<file path="config.mk">
export PLATFORM = asap7
export DESIGN_NAME = song_player
export DESIGN_NICKNAME = d
export VERILOG_FILES = /design/src/rtl/song_player.sv
export SDC_FILE = /design/constraint.sdc
export NUM_CORES = 1
export LEC_CHECK = 0
export BUFFER_PORTS_ARGS = -buffer_cell BUFx4_ASAP7_75t_R
export CAP_MARGIN = 20
export CORE_MARGIN = 2
export CORE_UTILIZATION = 50
export CORNER = TC
export DETAILED_ROUTE_END_ITERATION = 12
export GPL_ROUTABILITY_DRIVEN = 0
export PLACE_DENSITY = 0.72
export REMOVE_ABC_BUFFERS = 1
export SETUP_SLACK_MARGIN = 15.0
export SYNTH_ARGS = -nofsm -noshare
export SYNTH_HDL_FRONTEND = slang
export SYNTH_SLANG_ARGS = --single-unit
</file>
<file path="constraint.sdc">
# times in ps, capacitances in fF
create_clock -name clk -period 770 [get_ports clk]
set_clock_uncertainty 5 [all_clocks]
set_input_delay 154 -clock clk [delete_from_list [all_inputs] [get_ports clk]]
set_output_delay 154 -clock clk [all_outputs]
set_load 1 [all_outputs]
</file>
<file path="src/rtl/song_player.sv">
// Note-table playback engine: walks the song ROM, times each note, optional gap, loop/pause/stop.
// Optional feature: define SONG_PLAYER_TEMPO_EN to add the tempo[1:0] duration-scaling input.
module song_player #(
  parameter int ADDR_W     = 9,
  parameter int SONG_W     = 4,
  parameter int NOTE_W     = 4,
  parameter int DUR_W      = 32,
  parameter int GAP_CYCLES = 0
) (
  input  logic              clk,
  input  logic              rst_n,
  input  logic              start,
  input  logic              stop,
  input  logic              pause,
  input  logic              loop_en,
  input  logic [SONG_W-1:0] song_sel,
`ifdef SONG_PLAYER_TEMPO_EN
  input  logic [1:0]        tempo,
`endif
  output logic [ADDR_W-1:0] rom_addr,
  output logic [SONG_W-1:0] rom_song,
  input  logic [NOTE_W-1:0] rom_note,
  input  logic [DUR_W-1:0]  rom_dur,
  output logic [NOTE_W-1:0] note,
  output logic              note_on,
  output logic              playing,
  output logic              done
);

  localparam int GW = (GAP_CYCLES > 1) ? $clog2(GAP_CYCLES) : 1;
  localparam logic [GW-1:0] GAP_LD = (GAP_CYCLES > 0) ? GW'(GAP_CYCLES - 1) : '0;

  typedef enum logic [1:0] {IDLE, LOAD, PLAY, GAP} state_t;

  state_t            state;
  logic [DUR_W-1:0]  dur_cnt;
  logic [DUR_W-1:0]  eff_dur;
  logic [GW-1:0]     gap_cnt;
  logic              last_addr;
  logic              fin;
  logic              eos;

`ifdef SONG_PLAYER_TEMPO_EN
  logic [DUR_W-1:0] shifted;
  // a nonzero entry never scales down to a terminator
  assign shifted = rom_dur >> tempo;
  assign eff_dur = (shifted == '0) ? DUR_W'(1) : shifted;
`else
  assign eff_dur = rom_dur;
`endif

  assign last_addr = &rom_addr;
  // fin: current entry fully played (note + gap); eos: song terminates this cycle
  assign fin = !pause && ((state == PLAY && dur_cnt == '0 && GAP_CYCLES == 0) ||
                          (state == GAP && gap_cnt == '0));
  assign eos = !pause && ((state == LOAD && rom_dur == '0) || (fin && last_addr));

  always_ff @(posedge clk or negedge rst_n) begin
    if (!rst_n) begin
      state    <= IDLE;
      rom_addr <= '0;
      rom_song <= '0;
      note     <= '0;
      note_on  <= 1'b0;
      playing  <= 1'b0;
      done     <= 1'b0;
      dur_cnt  <= '0;
      gap_cnt  <= '0;
    end else begin
      done <= 1'b0;
      if (stop) begin
        state    <= IDLE;
        rom_addr <= '0;
        note     <= '0;
        note_on  <= 1'b0;
        playing  <= 1'b0;
        dur_cnt  <= '0;
        gap_cnt  <= '0;
      end else if (start) begin
        state    <= LOAD;
        rom_song <= song_sel;
        rom_addr <= '0;
        note     <= '0;
        note_on  <= 1'b0;
        playing  <= 1'b1;
      end else if (eos) begin
        note_on <= 1'b0;
        if (loop_en) begin
          rom_addr <= '0;
          state    <= LOAD;
        end else begin
          state    <= IDLE;
          rom_addr <= '0;
          note     <= '0;
          playing  <= 1'b0;
          done     <= 1'b1;
        end
      end else if (fin) begin
        note_on  <= 1'b0;
        rom_addr <= rom_addr + 1'b1;
        state    <= LOAD;
      end else if (!pause) begin
        case (state)
          LOAD: begin
            note    <= rom_note;
            dur_cnt <= eff_dur - DUR_W'(1);
            note_on <= (rom_note != '0);
            state   <= PLAY;
          end
          PLAY: begin
            // dur_cnt == 0 only lands here when a gap follows
            if (dur_cnt == '0) begin
              note    <= '0;
              note_on <= 1'b0;
              gap_cnt <= GAP_LD;
              state   <= GAP;
            end else begin
              dur_cnt <= dur_cnt - DUR_W'(1);
              note_on <= (note != '0);
            end
          end
          GAP:     gap_cnt <= gap_cnt - GW'(1);
          default: ;
        endcase
      end else begin
        note_on <= 1'b0;
      end
    end
  end

endmodule

</file>
==> impl_metrics.toml, run 1 <==
[cts]
cts_tree = "done"
cts_resized = 0
cts_setup_buffers = 0
cts_max_path_buffers = 2
clk_latency_ps = 63
cts_max_level = 2
clkTransAtPathRegs_ps = 32
clkSinkCount = 55
root_buffer = "BUFx4"
cts_buffers = 5
holdBufCountCts = 0

[hold_path]
worstHoldPathType = "reg2reg"
hold-path-cell-count = 1
min_from = "dur_cnt[22]"
worst_hold_path.endpoint = "dur_cnt[22]"

[route]
drtAntennaViolNets = 0
m3_length_um = 836
wirelength_mm = 1.69
avgViaCountPerCell = 7.75
drt-initial-drc-count = 140
m2Wirelength_um = 632
vias = 5542
drc = 0
wl_per_cell_um = 2.36
dr_wl_m4_um = 167
top_layer = "M5"
first_pass_iters = 4

[critical_path]
cp.arrival_ps = 621
rr_worst_depth = 9
required_ps = 812
cp-start-kind = "flip-flop"
crit_fanout = 35
rr_endpoint = "note[0]"
crit_type = "reg2reg"
r2r_start = "state[1]"
worstSetupStartpoint = "state[1]"
r2r_setup_slack_ps = 192
crit_path_end_kind = "flip-flop"

[pwr]
p_int_mw = 0.101
power_density_nw_per_um2 = 2130
p_comb_share_pct = 34.8
swShare_pct = 38.9
p_total_mw = 0.165
power_frac_clock_pct = 28.5
p_leak_nw = 57.8
p_sw_mw = 0.0640
power_frac_seq_pct = 36.7
ir_drop_mv = 1.22

[logic_synthesis]
synth-seq-area-share_pct = 31.1
yosys.cell_types.count = 40
synth_cells = 528
syn-cell-area_um2 = 67.1
synth_top_area_cell = "DFFASRHQNx1"
synth_top_area_share_pct = 31.1
synthTopCellsByArea = "DFFASRHQNx1 31%, AO21x1 6.4%, OA21x2 4.4%, AND3x1 3.9%, XNOR2x2 3.8%"
synth_seq_cells = 55
yosys_warnings = 1
synth.avg_cell_area_um2 = 0.127

[final_layout]
fin_area_um2 = 77.2
final_nets = 676
antennaDiodeCount = 0
layout_common_cells = "70 x BUFx4, 56 x INVx1, 55 x DFFASRHQNx1, 55 x TIEHIx1, 49 x AO21x1"
final_common_cell = "BUFx4"
layoutNonFillerInstCount = 715
drive_gt1_share_pct = 30.0
syn_to_final_growth_pct = 15.1

[global_route]
grt_overflow_total = 0
track_usage_pct = 8.19
grt_pass1_vias = 5051
grt_pass1_wl_mm = 2.62
grt_max_degree = 56

[floorplanning]
core-area_um2 = 130
die_area_um2 = 243
fp.dieW_um = 15.6
pin_count = 66
rows = 42
die_y_um = 15.6
initial_core_util_pct = 51.4

[job]
drv_cap = 0

[timing]
report.final.slew_viol_count = 0
tightest_slew_ps = 160
period_needed_ps = 578
fin_crit_sh_pct = 75.1
rsz0062_at_grt = "no"
relSlewSlack_pct = 50.0
finalHoldViolCount = 0
setup_slack_ps = 192
fmax_mhz = 1730
setup_violations = 0
setup_tns_ps = 0

[placed_design]
dp_hpwl_mm = 1.28
post-place-cells = 707
pre_cts_slack_ps = 215
dpl_cell_area_um2 = 76.3
portBuffers = 65

[outcome]
outcome = "completed"
-- power groups by stage --
stage	logic [mW]	registers, mW	clock network (mW)
floorplan	0.0367	0.0627	0
global placement	0.0564	0.0621	0
detailed placement	0.0569	0.0622	0
CTS	0.0570	0.0604	0.0477
global route	0.0597	0.0606	0.0502
finish	0.0573	0.0604	0.0470
-- final cells by class --
class | count | area [µm²]
Fill cell | 741 | 53.2
Multi-Input combinational cell | 386 | 41.0
Sequential cell | 55 | 20.8
Timing Repair Buffer | 69 | 6.98
Inverter | 58 | 2.61
Tap cell | 84 | 2.45
Tie cell | 55 | 2.41
Clock buffer | 6 | 0.685
Clock inverter | 2 | 0.190
-- synth_stat cells, drive strengths merged --
master,instances
XNOR2,16
OA222,1
DFFASRHQN,55
OR5,7
AND4,20
OA21,29
AND5,5
AO32,5
OR4,23
OAI21,14
AOI22,4
BUF,28
OAI22,7
OR2,16
AND3,31
INV,58
NOR3,1
AO31,1
AND2,25
OR3,23
NAND2,29
TIEHI,1
AOI21,16
AO221,6
AO21,50
OA211,12
NAND3,3
AO22,4
NOR2,24
XOR2,4
AOI211,10
-- state kept, by name (all words and copies together), names as in the netlist --
name and flops:
rom_song 4, note 4, dur_cnt 32, playing 1, state 2, done 1
rom_addr 9, gap_cnt 1, note_on 1
-- stage by stage --
step                util [%]  hold slack [ps]
floorplan                  -             52.6
global placement        58.5             55.4
detailed placement      58.5             57.2
CTS                     59.2             55.6
global route            59.2             57.9
finish                  59.2             56.1
-- routing by layer --
layer / vias to the layer above / global-route usage (%)
M1: 2046 / -
M2: 3064 / 18.5
M3: 383 / 16.8
M4: 49 / 2.57
M5: 0 / 1.81
M6: 0 / 0
M7: - / 0
-- cells by family (layout without fill, tap and decap cells) --
family / after synthesis / count (layout) / synth area share (%)
XOR/XNOR: 20 / 20 / 4.78
AO/OA/AOI/OAI: 159 / 159 / 26.9
flip-flops: 55 / 55 / 31.1
buffers and inverters: 86 / 135 / 7.69
AND/OR/NAND/NOR: 207 / 207 / 29.5
other: 1 / 55 / 0.0652
-- worst max-delay path, cell delays in order, from the launching register on --
cell and delay, ps:
DFFASRHQNx1 59, BUFx3 39, INVx2 51, NAND2x1 95
BUFx3 69, OR2x2 43, OA222x2 35, OA21x2 40
AO22x1 56, OA21x2 35
-- worst max path at each step --
stage / to / slack, ps / cells after the start
after floorplan: dur_cnt[30] / 116 / 8
after global placement: dur_cnt[31] / 221 / 9
after detailed placement: dur_cnt[31] / 215 / 9
after CTS: note[0] / 215 / 9
after global routing: note[0] / 183 / 9
final: note[0] / 192 / 9
Power figures use the tool's default switching activity.
==> inputs of run 2 (changes only) <==
clock period = 555 ps   (was 770 ps; I/O delays follow)
==> run 2 against run 1 <==
Effect of this change:
- count of clock-buffer cells in the layout is 1 lower
- global-route usage about the same
- critical path depth fell by 1
- setup slack got worse by 120 ps
- largest power group unchanged
==> impl_metrics.toml, run 2 (synthesized netlist as in run 1, its figures left out) <==
[outcome]
outcome = "completed"

[cts]
cts_setup_buffers = 0
clk_latency_ps = 63
cts_resized = 0
clkTransAtPathRegs_ps = 33
cts_max_level = 2
cts_max_path_buffers = 2
clkSinkCount = 55
cts_buffers = 5
root_buffer = "BUFx4"
holdBufCountCts = 0
cts_tree = "done"

[global_route]
grt_max_degree = 56
grt_pass1_wl_mm = 2.61
grt_pass1_vias = 5105
grt_overflow_total = 0
track_usage_pct = 8.15

[critical_path]
cp.arrival_ps = 519
required_ps = 596
crit_fanout = 17
crit_path_end_kind = "flip-flop"
cp-start-kind = "flip-flop"
crit_type = "reg2reg"

[timing]
setup_violations = 0
hold_ws_ps = 54.4
fin_crit_sh_pct = 86.2
finalHoldViolCount = 0
period_needed_ps = 478
rsz0062_at_grt = "no"
setup_slack_ps = 76.6
tightest_slew_ps = 151
relSlewSlack_pct = 52.9
report.final.slew_viol_count = 0
fmax_mhz = 2090

[final_layout]
drive_gt1_share_pct = 30.5
final_nets = 681
layout_common_cells = "70 x BUFx4, 56 x INVx1, 55 x DFFASRHQNx1, 55 x TIEHIx1, 49 x AO21x1"
postLayoutCoreUtil_pct = 59.6
fillCellCount = 736
reg.largest.list = "dur_cnt x32, rom_addr x9"
syn_to_final_growth_pct = 15.9
final_common_cell = "BUFx4"
largest-register = "dur_cnt"
largest_reg_flops = 32
antennaDiodeCount = 0

[route]
wirelength_mm = 1.66
avgViaCountPerCell = 7.72
first_pass_iters = 4
m2Wirelength_um = 592
drc = 0
m3_length_um = 827
drtAntennaViolNets = 0
dr_wl_m4_um = 194
vias = 5555
drt-initial-drc-count = 165
wl_per_cell_um = 2.30

[pwr]
ir_drop_mv = 1.27
swShare_pct = 39.9
power_density_nw_per_um2 = 2900
power_frac_seq_pct = 37.5
p_comb_share_pct = 35.2
power_frac_clock_pct = 27.3
p_leak_nw = 59.1
p_total_mw = 0.225
p_sw_mw = 0.0898
p_int_mw = 0.135

[floorplanning]
fp.dieW_um = 15.6
initial_core_util_pct = 51.4
die_y_um = 15.6
pin_count = 66
rows = 42
core-area_um2 = 130
die_area_um2 = 243

[hold_path]
worstHoldPathType = "reg2reg"

[placed_design]
pre_cts_slack_ps = 76.4
dp_hpwl_mm = 1.26
portBuffers = 65

[job]
drv_cap = 0
-- run 2: changes by cell type in the layout (fill, tap and decap cells not counted) --
cell | previous run | this run
BUFx6f | 0 | 1
BUFx8 | 1 | 0
BUFx10 | 0 | 1
INVx5 | 1 | 2
BUFx3 | 4 | 7
-- run 2: area by class of cell --
type	instances	area (µm²)	area share [%]
Tie cell	55	2.41	3.09
Multi-Input combinational cell	386	41.0	52.8
Timing Repair Buffer	74	7.60	9.77
Sequential cell	55	20.8	26.8
Clock inverter	3	0.292	0.375
Inverter	58	2.61	3.36
Tap cell	84	2.45	3.15
Clock buffer	5	0.510	0.656
-- run 2: worst paths after layout --
kind / start / end / slack (ps) / cells after the start
worst min register to register: dur_cnt[5] / dur_cnt[5] / 54 / 1
worst min-delay path: dur_cnt[5] / dur_cnt[5] / 54 / 1
max in group asynchronous: rst_n / dur_cnt[11] / 443 / 1
min in group asynchronous: rst_n / dur_cnt[28] / 60 / 1
worst max register to register: state[0] / dur_cnt[30] / 77 / 8
worst max-delay path: state[0] / dur_cnt[30] / 77 / 8
-- run 2: critical path, stage by stage, from the launching register on --
cell and delay [ps]:
DFFASRHQNx1 110, INVx5 36, OR4x1 52, AOI22x1 31
AND5x2 46, AND4x1 76, AND5x1 52, OR2x2 20
AO221x2 27
-- run 2: per-stage QoR --
stage	area (µm²)	std cells	TNS (ps)
5_1_grt	77.7	720	0
3_5_place_dp	76.9	712	0
6_report	77.7	720	0
3_3_place_gp	76.9	712	0
2_1_floorplan	66.9	554	-1499
4_1_cts	77.7	720	0
-- run 2: metal layers --
metal	share of wire, %	global-route usage, %	vias up
M4	12	2.49	45
M1	-	-	2056
M6	0	0	0
M7	0	0	-
M2	36	18.3	3048
M5	2.6	1.66	2
M3	50	17.0	404
-- run 2: power groups by stage --
stage | registers (mW) | logic [mW] | clock network [mW]
after floorplan | 0.0869 | 0.0510 | 0
after global placement | 0.0869 | 0.0783 | 0
after detailed placement | 0.0870 | 0.0789 | 0
after CTS | 0.0845 | 0.0792 | 0.0632
after global routing | 0.0849 | 0.0830 | 0.0658
final | 0.0845 | 0.0794 | 0.0615
==> inputs of run 3 (changes only) <==
GPL_TIMING_DRIVEN = 0   (was not set)
==> run 3 against run 2 <==
Effect of this change:
- critical path depth grew 1
- largest power group unchanged
- critical path type unchanged
- non-clock buffer count is the same
- count of clock-buffer cells in the layout grew 3
- clock power grew 11%
==> impl_metrics.toml, run 3 (synthesized netlist as in run 1, its figures left out) <==
[outcome]
outcome = "completed"

[timing]
fin_crit_sh_pct = 94.0
setup_violations = 0
period_needed_ps = 521
relSlewSlack_pct = 28.2
fmax_mhz = 1920
finalHoldViolCount = 0
report.final.slew_viol_count = 0
setup_tns_ps = 0
tightest_slew_ps = 230
rsz0062_at_grt = "no"

[critical_path]
worstSetupStartpoint = "state[1]"
crit_family = "simple AND/OR/NAND/NOR gates"
crit_type = "reg2reg"
cp_num_buf_inv = 2
crit_top_cell = "AO221x2"
r2r_start = "state[1]"
crit_fanout = 25
crit_path_end_kind = "flip-flop"
path_cells = "INVx3 -> NAND2x2 -> BUFx10 -> AO221x2 -> NOR3x2 -> AND4x1 -> AND5x1 -> OR2x2 -> AO221x2"
r2r_setup_slack_ps = 34
rr_worst_depth = 9
rr_endpoint = "dur_cnt[30]"
required_ps = 594
cpPeakStageDelay_ps = 88
cp-start-kind = "flip-flop"
crit_slowest_cell = "AND4x1"
cp.arrival_ps = 561

[pwr]
power_density_nw_per_um2 = 2990
ir_drop_mv = 1.27
p_leak_nw = 60.2

[cts]
cts_max_level = 2
clkTransAtPathRegs_ps = 29
cts_buffers = 5
cts_max_path_buffers = 2
clkSinkCount = 55
holdBufCountCts = 0
root_buffer = "BUFx4"
cts_tree = "done"
clk_latency_ps = 61

[hold_path]
worst_hold_path.endpoint = "dur_cnt[5]"
worstHoldPathType = "reg2reg"
hold-path-cell-count = 1
min_from = "dur_cnt[5]"

[final_layout]
final_common_cell = "BUFx4"
multi_input_area_um2 = 41.1
postLayoutCoreUtil_pct = 59.9
layout_common_cells = "70 x BUFx4, 56 x INVx1, 55 x DFFASRHQNx1, 55 x TIEHIx1, 49 x AO21x1"
largest_reg_flops = 32
reg.largest.list = "dur_cnt x32, rom_addr x9"
antennaDiodeCount = 0
final_nets = 681
fillCellCount = 719
drive_gt1_share_pct = 30.7
largest-register = "dur_cnt"
syn_to_final_growth_pct = 16.5
seq_area_um2 = 20.8

[route]
avgViaCountPerCell = 7.82
drc = 0
wirelength_mm = 1.71
wl_per_cell_um = 2.37
vias = 5631
drtAntennaViolNets = 0
first_pass_iters = 4
drt-initial-drc-count = 166

[global_route]
track_usage_pct = 8.38
grt_pass1_vias = 5022
grt_overflow_total = 0
grt_pass1_wl_mm = 2.65
grt_max_degree = 56

[placed_design]
dp_hpwl_mm = 1.24
portBuffers = 65

[floorplanning]
initial_core_util_pct = 51.4
fp.dieW_um = 15.6
pin_count = 66
core-area_um2 = 130
die_y_um = 15.6
rows = 42
die_area_um2 = 243

[job]
drv_cap = 0
[run 3: cell type report]
class                           instances  share of cell area (%)
Multi-Input combinational cell        386                    52.6
Sequential cell                        55                    26.7
Tap cell                               84                    3.13
Timing Repair Buffer                   74                    10.0
Tie cell                               55                    3.08
Inverter                               58                    3.36
Clock buffer                            8                    1.19
[run 3: how the worst max path moves through the flow]
stage                     slack (ps)  cells after the start     endpoint
final                             34                      9  dur_cnt[30]
after CTS                         42                     10  dur_cnt[30]
after floorplan                  -99                      8  dur_cnt[30]
after global routing              22                      9  dur_cnt[30]
after detailed placement        -122                     10  dur_cnt[30]
after global placement          -213                      8  dur_cnt[30]
[run 3: what timing repair did]
| item | CTS | global route |
|---|---|---|
| gates resized for setup | 2 | 0 |
| setup buffers | 6 | 0 |
| endpoints found under the setup margin | 33 | 0 |
[run 3: metal layers]
layer / wire, µm / vias up / global-route usage, % / part of all wire (%)
M4: 182 / 46 / 1.96 / 11
M3: 851 / 408 / 17.5 / 50
M1: - / 2056 / - / -
M2: 611 / 3121 / 18.7 / 36
M6: 0 / 0 / 0 / 0
M7: 0 / - / 0 / 0
M5: 60 / 0 / 2.36 / 3.5
[run 3: power by group]
part | switching, mW | internal (mW) | total, mW
Combinational | 0.0428 | 0.0381 | 0.0810
Clock | 0.0381 | 0.0303 | 0.0684
Sequential | 0.00568 | 0.0784 | 0.0841
Total | 0.0867 | 0.147 | 0.233
[run 3: stage by stage]
stage	hold slack [ps]	power, mW	area [µm²]	worst slack [ps]	std cells
floorplan	52.6	0.138	66.9	-98.6	554
global placement	55.0	0.164	76.0	-213	703
detailed placement	56.2	0.165	76.5	-122	706
CTS	54.8	0.233	78.2	42.0	720
global route	56.9	0.242	78.2	21.8	720
finish	54.4	0.233	78.2	33.5	720
